===== src/rtl/skel_pkg.sv =====
// Shared types and index helpers for the skeletonization core's image readout path.
package skel_pkg;

  typedef enum logic [1:0] {
    IDLE  = 2'd0,
    READ  = 2'd1,
    DRAIN = 2'd2,
    DONE  = 2'd3
  } readout_state_t;

  // Index of the final pixel in an n x n frame.
  function automatic int last_index(input int n);
    return n * n - 1;
  endfunction

  // True when raster index idx is the last column of its row.
  function automatic logic is_eol(input int idx, input int n);
    return (idx % n) == (n - 1);
  endfunction

endpackage


===== src/rtl/readout_fifo.sv =====
// Two-entry register FIFO. Entry 0 is always the head; entry 1 holds the
// second pixel while downstream stalls. The caller never pushes into a
// full FIFO unless it pops in the same cycle.
module readout_fifo #(
  parameter int W = 8
) (
  input  logic         clk,
  input  logic         rst,
  input  logic         clear,
  input  logic         push,
  input  logic         pop,
  input  logic [W-1:0] din,
  output logic [1:0]   count,
  output logic [W-1:0] head
);

  logic [W-1:0] ent0_q, ent0_d;
  logic [W-1:0] ent1_q, ent1_d;
  logic [1:0]   count_q, count_d;

  // Next-state for the two entries and the occupancy count.
  always_comb begin
    ent0_d  = ent0_q;
    ent1_d  = ent1_q;
    count_d = count_q;
    if (clear) begin
      count_d = 2'd0;
    end else begin
      case ({push, pop})
        2'b10: begin
          if (count_q == 2'd0) ent0_d = din;
          else                 ent1_d = din;
          count_d = count_q + 2'd1;
        end
        2'b01: begin
          ent0_d  = ent1_q;
          count_d = count_q - 2'd1;
        end
        2'b11: begin
          // Count is unchanged; the new pixel lands behind whatever remains.
          if (count_q == 2'd1) begin
            ent0_d = din;
          end else begin
            ent0_d = ent1_q;
            ent1_d = din;
          end
        end
        default: ;
      endcase
    end
  end

  // Storage registers.
  always_ff @(posedge clk) begin
    if (rst) begin
      ent0_q  <= '0;
      ent1_q  <= '0;
      count_q <= 2'd0;
    end else begin
      ent0_q  <= ent0_d;
      ent1_q  <= ent1_d;
      count_q <= count_d;
    end
  end

  assign count = count_q;
  assign head  = ent0_q;

endmodule


===== src/rtl/image_readout.sv =====
// Streams the image RAM out in raster order on a valid/ready stream with
// frame and row markers. Reads go through a 1-cycle-latency RAM port; a
// 2-entry FIFO absorbs that latency while downstream stalls.
//
// Output handshake: a pixel transfers on a rising edge where out_valid and
// out_ready are both high. Once out_valid rises it stays high, with
// out_data and the markers unchanged, until that transfer happens.
module image_readout
  import skel_pkg::*;
#(
  parameter  int N          = 8,
  parameter  int pixelWidth = 8,
  localparam int bitSize    = $clog2(N * N)
) (
  input  logic                  clk,
  input  logic                  rst,
  input  logic                  start,
  output logic                  busy,
  output logic                  done,
  output logic                  rd_en,
  output logic [bitSize-1:0]    rd_addr,
  input  logic [pixelWidth-1:0] rd_data,
  output logic                  out_valid,
  input  logic                  out_ready,
  output logic [pixelWidth-1:0] out_data,
  output logic                  out_sof,
  output logic                  out_eol,
  output logic                  out_eof
);

  localparam int FW = bitSize + pixelWidth;
  localparam logic [bitSize-1:0] LAST_IDX = bitSize'(last_index(N));

  readout_state_t       state_q, state_d;
  logic [bitSize-1:0]   addr_q, addr_d;
  logic [bitSize-1:0]   idx_q, idx_d;
  logic                 inflight_q, inflight_d;

  logic                 start_ok;
  logic                 pop;
  logic                 push;
  logic [1:0]           fifo_count;
  logic [FW-1:0]        fifo_head;
  logic [bitSize-1:0]   head_idx;
  logic [2:0]           occupancy;

  assign start_ok  = start && (state_q == IDLE || state_q == DONE);
  assign out_valid = (fifo_count != 2'd0);
  assign pop       = out_valid && out_ready;
  assign push      = inflight_q;

  // Pixels that will be held after this cycle if no new read is issued.
  assign occupancy = {1'b0, fifo_count} + {2'b00, inflight_q} - {2'b00, pop};
  assign rd_en     = (state_q == READ) && (occupancy < 3'd2);
  assign rd_addr   = addr_q;

  readout_fifo #(
    .W(FW)
  ) u_fifo (
    .clk   (clk),
    .rst   (rst),
    .clear (start_ok),
    .push  (push),
    .pop   (pop),
    .din   ({idx_q, rd_data}),
    .count (fifo_count),
    .head  (fifo_head)
  );

  assign head_idx = fifo_head[FW-1:pixelWidth];

  // Markers and data are forced low when nothing is presented so stale
  // FIFO contents never leak onto the stream.
  assign out_data = out_valid ? fifo_head[pixelWidth-1:0] : '0;
  assign out_sof  = out_valid && (head_idx == '0);
  assign out_eol  = out_valid && is_eol(int'(head_idx), N);
  assign out_eof  = out_valid && (head_idx == LAST_IDX);

  assign busy = (state_q == READ) || (state_q == DRAIN);
  assign done = (state_q == DONE);

  // FSM next-state plus the address, index and in-flight bookkeeping.
  always_comb begin
    state_d    = state_q;
    addr_d     = addr_q;
    idx_d      = idx_q;
    inflight_d = rd_en;
    if (push)  idx_d  = idx_q + bitSize'(1);
    if (rd_en) addr_d = addr_q + bitSize'(1);
    case (state_q)
      IDLE, DONE: begin
        if (start) begin
          state_d    = READ;
          addr_d     = '0;
          idx_d      = '0;
          inflight_d = 1'b0;
        end else if (state_q == DONE) begin
          state_d = IDLE;
        end
      end
      READ: begin
        if (rd_en && addr_q == LAST_IDX) state_d = DRAIN;
      end
      DRAIN: begin
        if (pop && head_idx == LAST_IDX) state_d = DONE;
      end
      default: state_d = IDLE;
    endcase
  end

  // Control registers; reset discards any read still in flight.
  always_ff @(posedge clk) begin
    if (rst) begin
      state_q    <= IDLE;
      addr_q     <= '0;
      idx_q      <= '0;
      inflight_q <= 1'b0;
    end else begin
      state_q    <= state_d;
      addr_q     <= addr_d;
      idx_q      <= idx_d;
      inflight_q <= inflight_d;
    end
  end

endmodule


===== config.mk =====
export PLATFORM = asap7
export DESIGN_NAME = image_readout
export DESIGN_NICKNAME = d
export VERILOG_FILES = /design/src/rtl/skel_pkg.sv /design/src/rtl/readout_fifo.sv /design/src/rtl/image_readout.sv
export SDC_FILE = /design/constraint.sdc
export NUM_CORES = 1
export LEC_CHECK = 0
export BUFFER_PORTS_ARGS = -buffer_cell BUFx2_ASAP7_75t_R
export CAP_MARGIN = 5
export CORE_MARGIN = 1
export CORE_UTILIZATION = 50
export CORNER = TC
export CTS_CLUSTER_DIAMETER = 20
export DETAILED_ROUTE_END_ITERATION = 10
export MAX_ROUTING_LAYER = M5
export PLACE_DENSITY_LB_ADDON = 0.2
export SYNTH_ARGS = -nofsm -noshare
export SYNTH_HDL_FRONTEND = slang
export SYNTH_HIERARCHICAL = 1
export SYNTH_MINIMUM_KEEP_SIZE = 0
export SYNTH_SLANG_ARGS = --single-unit

===== constraint.sdc =====
# times in ps, capacitances in fF
create_clock -name clk -period 359 [get_ports clk]
set_clock_uncertainty 10 [all_clocks]
set_input_delay 71.8 -clock clk [delete_from_list [all_inputs] [get_ports clk]]
set_output_delay 71.8 -clock clk [all_outputs]
set_load 2 [all_outputs]

# After elaboration in Yosys (flattened, before gate mapping)
# Cells that the tools add are included.
# classes
add_sub_neg	6
n_lt_le_gt_ge	1
eq_ne	16
muxes	21
n_bitwise	1
reduce_logical	22
# op_table
cell	n
$mux W14	4
$pmux W14 S3	1
$mux W6	6
$pmux W14 S2	1
$add A6 B1 Y6 const B	2
$eq A6 B6 Y1 const B	2
$eq A2 B2 Y1 const B	4
$logic_and A1 B1 Y1	8
$mux W2	4
$mux W8	1
$eq A2 B1 Y1 const B	3
$logic_not A6 Y1	1
$ne A2 B1 Y1 const B	3
$pmux W2 S3	1
$reduce_and A3 Y1	2
$reduce_bool A2 Y1	3
$logic_not A2 Y1	2
$ne A2 B2 Y1 const B	2
$pmux W2 S2	1
$reduce_and A4 Y1	1
$reduce_or A2 Y1	2
$add A2 B1 Y3	1
$eq A3 B1 Y1 const B	1
$lt A3 B2 Y1 const B	1
other kinds (8)	10
# totals
regBits	45
input_bits	12

# Logic depth before layout (Yosys ltp)
# Gate-level depths: netlist of the first run.
# logic_depth
word_depth	8
depth_mapped	10
ltp_nobuf	7

# Modules after synthesis
# The synthesis of the first run kept the hierarchy.
# by_module_without_submodules
module	n_inst	cells_each	area_per_inst_um2
readout_fifo	1	146	19.508
image_readout	1	108	12.306

# Least setup slack after synthesis of the first run
# Ideal clock, no wire load.
# synth_path
kind	reg-to-reg
startpoint	register u_fifo.count_q[1], in the netlist u_fifo/count[1]
endpoint	register u_fifo.ent1_q[8]
setup_time_ps	20.1
arrival_time_ps	313.5
required_ps	328.9
slack_ps	15.4
path_stages_with_launch	11
path_buffers	3
synth_period_minus_slack_ps	343.6
path_cell_list	DFFHQNx1 INVx1 OR2x2 BUFx2 AND2x2 XOR2x1 AO211x2 BUFx12f BUFx12f NAND2x1 OA211x2
# synth_via
elab_chain_cells	5
word_cells_on_any_way	11
cone_classes	5 x eq/ne; 1 x mux; 5 x reduce/logical
# synth_rtl
item	line	text
from (decl)	readout_fifo.sv:19	logic [1:0] count_q, count_d;
from (signal assigned)	readout_fifo.sv:62	count_q <= count_d;
$reduce_bool A2 Y1 (*)	image_readout.sv:48	assign out_valid = (fifo_count != 2'd0);
via out_valid	image_readout.sv:23	output logic out_valid,
$logic_and A1 B1 Y1 (*)	image_readout.sv:49	assign pop = out_valid && out_ready;
via pop	image_readout.sv:40	logic pop;
$eq A2 B2 Y1	readout_fifo.sv:29	case ({push, pop})
$ne A2 B2 Y1 (no line) / $reduce_bool A2 Y1 (equally long branches)	-	
$reduce_and A4 Y1 (no line)	-	
to (signal assigned)	readout_fifo.sv:61	ent1_q <= ent1_d;
to (decl)	readout_fifo.sv:18	logic [W-1:0] ent1_q, ent1_d;
# The timed path passes the listed nets; every way through them passes the cells marked *.
# A chain may end at the register's enable or synchronous reset.

# Worst setup path after layout of the first run
# layout_path
startpoint	register u_fifo.count_q[0], in the netlist u_fifo/count[0]
endpoint	output out_eof
# layout_via
elab_chain_cells	2
# layout_rtl
item	line	text
$reduce_bool A2 Y1	image_readout.sv:48	
$logic_and A1 B1 Y1	image_readout.sv:77	assign out_eof = out_valid && (head_idx == LAST_IDX);
to (decl)	image_readout.sv:28	output logic out_eof
# Every way passes these cells.

==> run summary, run 1 <==
outcome = completed
endpoints failing setup = 0
VDD IR max = 0.00205 V
R2R cell count = 7
port bufs = 32
async set-reset flop share out of synthesis = 0
initial drt markers = 59
die height = 9.98 um
CTS Root Cell = BUFx2
drt via density = 6.11
top-area cell type share of the netlist area = 0.412
setup TNS = 0 ps
crit path DAT = 266 ps
M2 Wirelength = 224 um
CTS Hold Bufs = 0
syn_nets = 266
CTS buffer count = 5
share of layout cells above drive strength 1 = 0.392
max-slew violations = 0
Routability Congestion = 0.584
average wire per standard cell = 1.48 um
reg2reg end = u_fifo/head[11]$_SDFFE_PP0P_
DRC viols = 0
LEAKAGE = 36.2 nW
clk slew on worst S/H paths = 46 ps
syn avg cell area = 0.125 um2
area grow syn2layout = 14.0%
largest area contributor in the netlist = DFFHQNx1
vias = 2143
Antenna Nets Post-Route = 0
CP Launch Point = u_fifo/count[0]$_SDFFE_PP0P_
Pre-Repair DR Iteration Count = 3
CP required = 277 ps
flops & latches, synth = 45
Seq/Total Area, Yosys = 0.412
CP endpoint kind = output port
Least-Margin Pin Slew = 123 ps
vias in the first global route = 1991
Die Wd = 9.98 um
H-tree levels = 2
CP max FO = 6
RR Startpoint = u_fifo/count[0]$_SDFFE_PP0P_
pin count of the biggest net entering global routing = 29
Placed Instances = 336
CTS tree = built
Crit Path Class = flop to output port
DR WL M4 = 29 um
final WL = 521 um
Top Ports = 33
remaining global-route overflow = 0
worst skew pair latency = 57 ps
DPL Wire Length = 367 um
Core Box Area = 62.2 um2
Tcrit/Tclk final = 0.970
Final Critical Period = 348 ps
Overall Global Routing Usage = 0.0849
worst hold path type = primary input to flop
Sink Count = 45
top_reg_cell synth = DFFHQNx1
DR WL M3 = 251 um
Final WS setup = 10.8 ps
Rel. slew slack = 0.615
maxcap violations = 0
r2r setup slk = 39 ps
Synth cell types = 26
Pwr Density = 6900 nW/um2
Critical Path End = out_eof
Ys Warns = 33
final layout net count = 304
fin cells = 351
Rows = 29
Worst setup SP type = flop
unrepaired setup endpoints after global routing = false
synthesized area = 31.8 um2
synth top area cells = DFFHQNx1 (41%), NAND2x1 (10%), OA211x2 (6.6%)
Post-Synthesis Cells = 254
Post-Place Setup Slack = 39.1 ps
Final Hold Viols = 0
initial core utilization = 0.512
CTS Buffer Depth = 2
fmax = 2870 MHz
DIE AREA = 99.5 um2
first-pass GRT wire length = 847 um
antenna cells = 0
-- logic make-up after synthesis --
logic type             synth area share
AND/OR/NAND/NOR                   0.282
buffers and inverters             0.102
AO/OA/AOI/OAI                     0.178
flip-flops                        0.412
XOR/XNOR                         0.0257
-- flip-flops by register name, indices dropped and copies added, names as in the netlist --
| register | flops |
|---|---|
| idx_q | 6 |
| state_q | 2 |
| rd_addr | 6 |
| u_fifo/ent1_q | 14 |
| inflight_q | 1 |
| u_fifo/count | 2 |
| u_fifo/head | 14 |
-- layout by cell type, fill, tap and decap left out, types with 2 or more instances in the layout --
master | netlist | routed
AO32x1 | 14 | 14
AND3x1 | 10 | 10
OR3x1 | 10 | 10
NAND2x1 | 37 | 37
AO21x1 | 5 | 5
INVx3 | 0 | 2
AND2x2 | 14 | 14
BUFx3 | 4 | 11
BUFx2 | 6 | 36
NOR2x1 | 5 | 5
OAI21x1 | 6 | 6
INVx2 | 1 | 3
OR2x2 | 18 | 18
OA21x2 | 3 | 3
OA211x2 | 18 | 18
XNOR2x2 | 3 | 3
DFFHQNx1 | 45 | 45
OR4x1 | 5 | 5
INVx1 | 40 | 38
AND4x2 | 2 | 2
-- power by group --
part | internal [mW] | leakage (nW) | switching [mW]
clock network | 0.0188 | 0.648 | 0.0528
registers | 0.150 | 9.86 | 0.00151
logic | 0.0128 | 25.7 | 0.0142
total | 0.182 | 36.2 | 0.0685
-- synth_stat cells (2+ instances only) --
cell type and instances:
BUFx2 6, AO21x1 5, AO32x1 14, AND3x1 10, INVx1 40, OR3x1 10, OR2x2 18, OA21x2 3
NAND2x1 37, OR4x1 5, OAI21x1 6, NOR2x1 5, BUFx12f 2, AND2x2 14, XNOR2x2 3, OA211x2 18
AND4x2 2, BUFx3 4, DFFHQNx1 45
-- layout make-up --
class / count / area, um2
Sequential cell: 45 / 13.1
Inverter: 41 / 1.84
Tap cell: 58 / 1.69
Timing Repair Buffer: 43 / 3.37
Clock inverter: 3 / 0.262
Clock buffer: 5 / 0.365
Multi-Input combinational cell: 156 / 15.6
Fill cell: 335 / 25.9
-- per-layer routing --
metal  GRT usage  vias to the layer above  part of all wire
M7             -                        -                 0
M6             -                        0                 0
M5        0.0206                        0             0.031
M4        0.0234                       22             0.056
M3         0.127                       69              0.48
M2         0.147                     1137              0.43
M1             -                      915                 -
-- per-stage QoR --
| step | hold slack [ps] | utilization | total power, mW | instance area [um2] |
|---|---|---|---|---|
| after floorplan | 52.0 | - | 0.179 | 31.8 |
| after CTS | 19.1 | 0.575 | 0.250 | 35.7 |
| final | 21.4 | 0.584 | 0.250 | 36.3 |
| after global placement | 52.9 | 0.562 | 0.184 | 34.9 |
| after detailed placement | 53.3 | 0.562 | 0.184 | 34.9 |
| after global routing | 15.9 | 0.584 | 0.257 | 36.3 |
-- how the worst min path moves through the flow --
stage                                           start                           to  cells after the start
after floorplan           u_fifo/head[0]$_SDFFE_PP0P_  u_fifo/head[0]$_SDFFE_PP0P_                      2
after global placement    u_fifo/head[5]$_SDFFE_PP0P_  u_fifo/head[5]$_SDFFE_PP0P_                      2
after detailed placement  u_fifo/head[1]$_SDFFE_PP0P_  u_fifo/head[1]$_SDFFE_PP0P_                      2
after CTS                                         rst      state_q[1]$_SDFFE_PP0P_                      2
after global routing                              rst      state_q[1]$_SDFFE_PP0P_                      2
final                                             rst      state_q[1]$_SDFFE_PP0P_                      2
-- worst max-delay path, cell delays in order, from the launching register on --
cell and delay, ps:
DFFHQNx1 66, INVx2 16, OR2x6 26, AND4x2 39
AND4x2 39, BUFx3 21
-- repair_timing --
item	CTS	global route
setup endpoints to repair	1	1
setup buffers	1	5
gates cloned	0	1
pin swaps	0	1
gates resized for setup	2	2
hold endpoints to repair	0	0
Power figures use the tool's default switching activity.
==> run 2, diff against run 1 <==
--- a/config.mk
+++ b/config.mk
@@ -12,7 +12,6 @@
 export CORNER = TC
 export CTS_CLUSTER_DIAMETER = 20
 export DETAILED_ROUTE_END_ITERATION = 10
-export MAX_ROUTING_LAYER = M5
 export PLACE_DENSITY_LB_ADDON = 0.2
 export SYNTH_ARGS = -nofsm -noshare
 export SYNTH_HDL_FRONTEND = slang
==> run 2 against run 1 <==
Compared with the run above:
- final cell count decreased by 1.4%
- core utilization down 0.21 points
- non-clock buffer count is 4 lower
- combinational power fell by 4%
- power increased by 3.5%
- register-to-register slack gained 4 ps
==> run summary, run 2 (synthesis results as in run 1) <==
crit path buf inv count = 2 (unchanged)
most frequent cells in the layout = DFFHQNx1 (45), INVx1 (39), NAND2x1 (37), BUFx2 (37), OA211x2 (18)
fin cells = 346 (-1.4%)
outcome = completed
CTS buffer count = 5 (unchanged)
pin count of the biggest net entering global routing = 29 (unchanged)
crit path cell chain = INVx1, OR2x6, AND4x2, AND4x2, BUFx2
fmax = 2870 MHz (-0.12%)
most used routing layer = M2
Sink Count = 45 (unchanged)
max-slew violations = 0 (unchanged)
final layout net count = 299 (-1.6%)
initial core utilization = 0.512 (unchanged)
final WL = 509 um (-2.3%)
vias = 2110 (-1.5%)
Pwr Density = 7170 nW/um2 (+3.9%)
M4 Use GR = 0.0251 (+0.00164)
DIE AREA = 99.5 um2 (unchanged)
Rows = 29 (unchanged)
CP dominant cell by count = AND4x2
Least-Margin Pin Slew = 122 ps (-1.38 ps)
die height = 9.98 um (unchanged)
Core Box Area = 62.2 um2 (unchanged)
initial drt markers = 52 (-12%)
fillers = 354 (+5.7%)
maxcap violations = 0 (unchanged)
DRC viols = 0 (unchanged)
DPL Wire Length = 362 um (-1.4%)
Overall Global Routing Usage = 0.0665 (-0.0185)
Antenna Nets Post-Route = 0 (unchanged)
vias in the first global route = 2064 (+3.7%)
area grow syn2layout = 13.6%
Layout Utilization = 0.582 (-0.00211)
hold slack = 21.6 ps (+0.227 ps)
LEAKAGE = 35.4 nW (-2.2%)
drt via density = 6.10 (-0.12%)
antenna cells = 0 (unchanged)
Top Ports = 33 (unchanged)
crit path DAT = 267 ps (about the same)
Crit-path slowest cell = DFFHQNx1
Tcrit/Tclk final = 0.971 (+0.00119)
endpoints failing setup = 0 (unchanged)
first-pass GRT wire length = 869 um (+2.6%)
Worst path max stage delay = 61 ps (-4 ps)
commonest non-fill, non-tap cell in the layout = DFFHQNx1
Final Hold Viols = 0 (unchanged)
VDD IR max = 0.00264 V (+29%)
Rel. slew slack = 0.619 (+0.00432)
CP required = 277 ps (about the same)
remaining global-route overflow = 0 (unchanged)
Routability Congestion = 0.531 (-9.2%)
share of layout cells above drive strength 1 = 0.378 (-0.0140)
Crit Path Class = flop to output port
Placed Instances = 336 (unchanged)
CTS Buffer Depth = 2 (unchanged)
average wire per standard cell = 1.47 um (-0.89%)
unrepaired setup endpoints after global routing = false
Pre-Repair DR Iteration Count = 4 (+1)
CP endpoint kind = output port
grt M3 use = 0.129 (+0.00221)
setup TNS = 0 ps (unchanged)
clk slew on worst S/H paths = 43 ps (-2 ps)
worst hold path type = primary input to flop
Die Wd = 9.98 um (unchanged)
family with the most delay on the worst path = simple AND/OR/NAND/NOR gates
port bufs = 32 (unchanged)
CTS Root Cell = BUFx2
CTS tree = built
CP max FO = 12 (+6)
M2 GRT Util = 0.148 (+0.000317)
Worst setup SP type = flop
worst skew pair latency = 57 ps (about the same)
H-tree levels = 2 (unchanged)
Final Critical Period = 349 ps (+0.426 ps)
-- run 2: timing repair --
item | CTS | global route
hold buffers | 0 | 0
resized for setup | 1 | 1
setup buffers | 1 | 1
endpoints found under the setup margin | 1 | 1
-- run 2: cell type report --
cell class              instances  area (um2)  share of cell area
multi-input cells             155        15.5               0.430
clock inverters                 2       0.394              0.0109
well taps                      58        1.69              0.0468
clock buffers                   6       0.569              0.0157
inverters                      41        1.82              0.0504
flip-flops and latches         45        13.1               0.363
repair buffers                 39        3.00              0.0831
-- run 2: worst paths after layout --
| kind | start | endpoint | slack, ps | cells after the start |
|---|---|---|---|---|
| setup reg to reg | state_q[1]$_SDFFE_PP0P_ | u_fifo/head[4]$_SDFFE_PP0P_ | 43 | 7 |
| setup / recovery | u_fifo/count[1]$_SDFFE_PP0P_ | out_eof | 10 | 5 |
| hold / removal | rst | state_q[1]$_SDFFE_PP0P_ | 22 | 2 |
| hold reg to reg | u_fifo/head[4]$_SDFFE_PP0P_ | u_fifo/head[4]$_SDFFE_PP0P_ | 51 | 2 |
-- run 2: power by group --
part           total, mW  switching, mW  internal, mW
Sequential         0.152        0.00150         0.150
Combinational     0.0260         0.0139        0.0120
Clock             0.0814         0.0521        0.0293
-- run 2: metal layers --
metal	vias up	routed length (um)
M5	0	18
M2	1113	217
M6	0	0
M3	67	241
M1	904	-
M4	26	32
M7	-	0
-- run 2: worst register-to-register path, stage by stage (launching register included) --
cell	delay, ps
DFFHQNx1	75
INVx1	22
NAND2x1	27
AND3x1	47
INVx1	15
OA21x2	22
NOR2x1	42
AO32x1	42
-- run 2: stage by stage --
| stage | total power [mW] | setup slack (ps) | instance area [um2] |
|---|---|---|---|
| after floorplan | 0.179 | 15.4 | 31.8 |
| after global placement | 0.184 | 44.0 | 34.9 |
| after detailed placement | 0.184 | 39.7 | 34.9 |
| after CTS | 0.260 | 0.276 | 36.0 |
| after global routing | 0.266 | 1.54 | 36.1 |
| final | 0.259 | 10.4 | 36.1 |
==> run 3, diff against run 2 <==
--- a/config.mk
+++ b/config.mk
@@ -6,13 +6,14 @@
 export NUM_CORES = 1
 export LEC_CHECK = 0
 export BUFFER_PORTS_ARGS = -buffer_cell BUFx2_ASAP7_75t_R
-export CAP_MARGIN = 5
+export CAP_MARGIN = 15
 export CORE_MARGIN = 1
 export CORE_UTILIZATION = 50
 export CORNER = TC
 export CTS_CLUSTER_DIAMETER = 20
 export DETAILED_ROUTE_END_ITERATION = 10
-export PLACE_DENSITY_LB_ADDON = 0.2
+export PLACE_DENSITY = 0.77
+export REMOVE_ABC_BUFFERS = 1
 export SYNTH_ARGS = -nofsm -noshare
 export SYNTH_HDL_FRONTEND = slang
 export SYNTH_HIERARCHICAL = 1
==> run 3 against run 2 <==
Compared with the run above:
- sequential share of layout area up 0.25 points
- combinational power hardly changed
- power increased by 0.18%
- count of clock-buffer cells in the layout is 1 higher
- register-to-register slack is essentially flat
- critical path type unchanged
==> run summary, run 3 (synthesis results as in run 1) <==
CP dominant cell by count = AND4x2
CP required = 277 ps (about the same)
DRC viols = 0 (unchanged)
pin count of the biggest net entering global routing = 29 (unchanged)
family with the most delay on the worst path = simple AND/OR/NAND/NOR gates
Final WS setup = 6.62 ps (-3.76 ps)
setup TNS = 0 ps (unchanged)
Worst path max stage delay = 68 ps (+7 ps)
initial drt markers = 67 (+29%)
Pwr Density = 7230 nW/um2 (+0.87%)
Antenna Nets Post-Route = 0 (unchanged)
outcome = completed
vias = 2149 (+1.8%)
CTS Buffer Depth = 2 (unchanged)
endpoints failing setup = 0 (unchanged)
LEAKAGE = 35.4 nW (about the same)
crit path DAT = 271 ps (+4 ps)
Pre-Repair DR Iteration Count = 3 (-1)
worst hold path type = primary input to flop
antenna cells = 0 (unchanged)
DPL Wire Length = 353 um (-2.4%)
commonest non-fill, non-tap cell in the layout = DFFHQNx1
Worst setup SP type = flop
Rows = 29 (unchanged)
crit path cell chain = INVx2, OR2x6, AND4x2, AND4x2, BUFx2
Clock power frac = 0.317 (+0.003)
Sink Count = 45 (unchanged)
final WL = 504 um (-0.98%)
combinational share of power = 0.099 (about the same)
Post-Place Setup Slack = 39.4 ps (-0.365 ps)
Die Wd = 9.98 um (unchanged)
CP max FO = 12 (unchanged)
hold slack = 22.5 ps (+0.846 ps)
Placed Instances = 335 (-0.30%)
switching power = 0.0647 mW (-4.2%)
Final Critical Period = 352 ps (+3.76 ps)
fin area = 35.9 um2 (-0.69%)
remaining global-route overflow = 0 (unchanged)
Least-Margin Pin Slew = 119 ps (-2.52 ps)
Net Sw Frac = 0.249 (-0.0113)
drt via density = 6.23 (+2.1%)
first-pass GRT wire length = 856 um (-1.5%)
Crit Path Class = flop to output port
area grow syn2layout = 12.8%
CP endpoint kind = output port
Routability Congestion = 0.560 (+5.6%)
Overall Power = 0.259 mW (+0.18%)
most frequent cells in the layout = DFFHQNx1 (45), INVx1 (38), NAND2x1 (37), BUFx2 (37), OA211x2 (18)
Rel. slew slack = 0.627 (+0.00788)
final layout net count = 298 (-0.33%)
RR Startpoint = state_q[1]$_SDFFE_PP0P_
fin cells = 345 (-0.29%)
die height = 9.98 um (unchanged)
Tcrit/Tclk final = 0.982 (+0.0105)
H-tree levels = 2 (unchanged)
CTS buffer count = 5 (unchanged)
DIE AREA = 99.5 um2 (unchanged)
CTS Root Cell = BUFx2
Overall Global Routing Usage = 0.0649 (-0.00151)
Top Ports = 33 (unchanged)
initial core utilization = 0.512 (unchanged)
total internal power = 0.195 mW (+1.7%)
vias in the first global route = 2054 (-0.48%)
fmax = 2840 MHz (-1.1%)
CTS Hold Bufs = 0 (unchanged)
maxcap violations = 0 (unchanged)
max-slew violations = 0 (unchanged)
sequential share of power = 0.584 (about the same)
CP Launch Point = u_fifo/count[0]$_SDFFE_PP0P_
crit path buf inv count = 2 (unchanged)
CTS tree = built
worst skew pair latency = 56 ps (about the same)
share of layout cells above drive strength 1 = 0.380 (+0.00132)
unrepaired setup endpoints after global routing = false
VDD IR max = 0.00206 V (-22%)
hold path startpoint = rst
Final Hold Viols = 0 (unchanged)
Placed Instance Area = 34.8 um2 (-0.25%)
average wire per standard cell = 1.46 um (-0.70%)
clk slew on worst S/H paths = 42 ps (about the same)
Core Box Area = 62.2 um2 (unchanged)
Layout Utilization = 0.578 (-0.00399)
port bufs = 32 (unchanged)
Crit-path slowest cell = DFFHQNx1
-- run 3: layout make-up --
type | count | area [um2]
repair buffers | 38 | 2.92
inverters | 41 | 1.84
well taps | 58 | 1.69
clock buffers | 7 | 0.685
clock inverters | 1 | 0.102
multi-input cells | 155 | 15.5
fillers | 324 | 26.3
flip-flops and latches | 45 | 13.1
-- run 3: path summary, 6_finish.rpt --
path,endpoint,cells after the start,slack [ps]
setup / recovery,out_eof,5,7
hold reg to reg,u_fifo/head[3]$_SDFFE_PP0P_,2,51
hold / removal,state_q[1]$_SDFFE_PP0P_,2,22
setup reg to reg,u_fifo/head[5]$_SDFFE_PP0P_,7,44
-- run 3: metal layers --
metal  track usage  wire length (um)  vias up
M5          0.0317                28        0
M4          0.0185                35       38
M1               -                 -      901
M7               0                 0        -
M3           0.130               252      103
M2           0.136               187     1107
M6               0                 0        0
-- run 3: timing repair --
| action | 4_1_cts | 5_1_grt |
|---|---|---|
| setup buffers | 1 | 1 |
| setup endpoints to repair | 1 | 1 |
| gates resized for setup | 1 | 2 |
-- run 3: power groups by stage --
stage | sequential [mW] | combinational, mW | clock [mW]
finish | 0.152 | 0.0257 | 0.0822
global route | 0.152 | 0.0271 | 0.0866
CTS | 0.152 | 0.0255 | 0.0834
detailed placement | 0.159 | 0.0250 | 0
global placement | 0.159 | 0.0247 | 0
floorplan | 0.159 | 0.0179 | 0
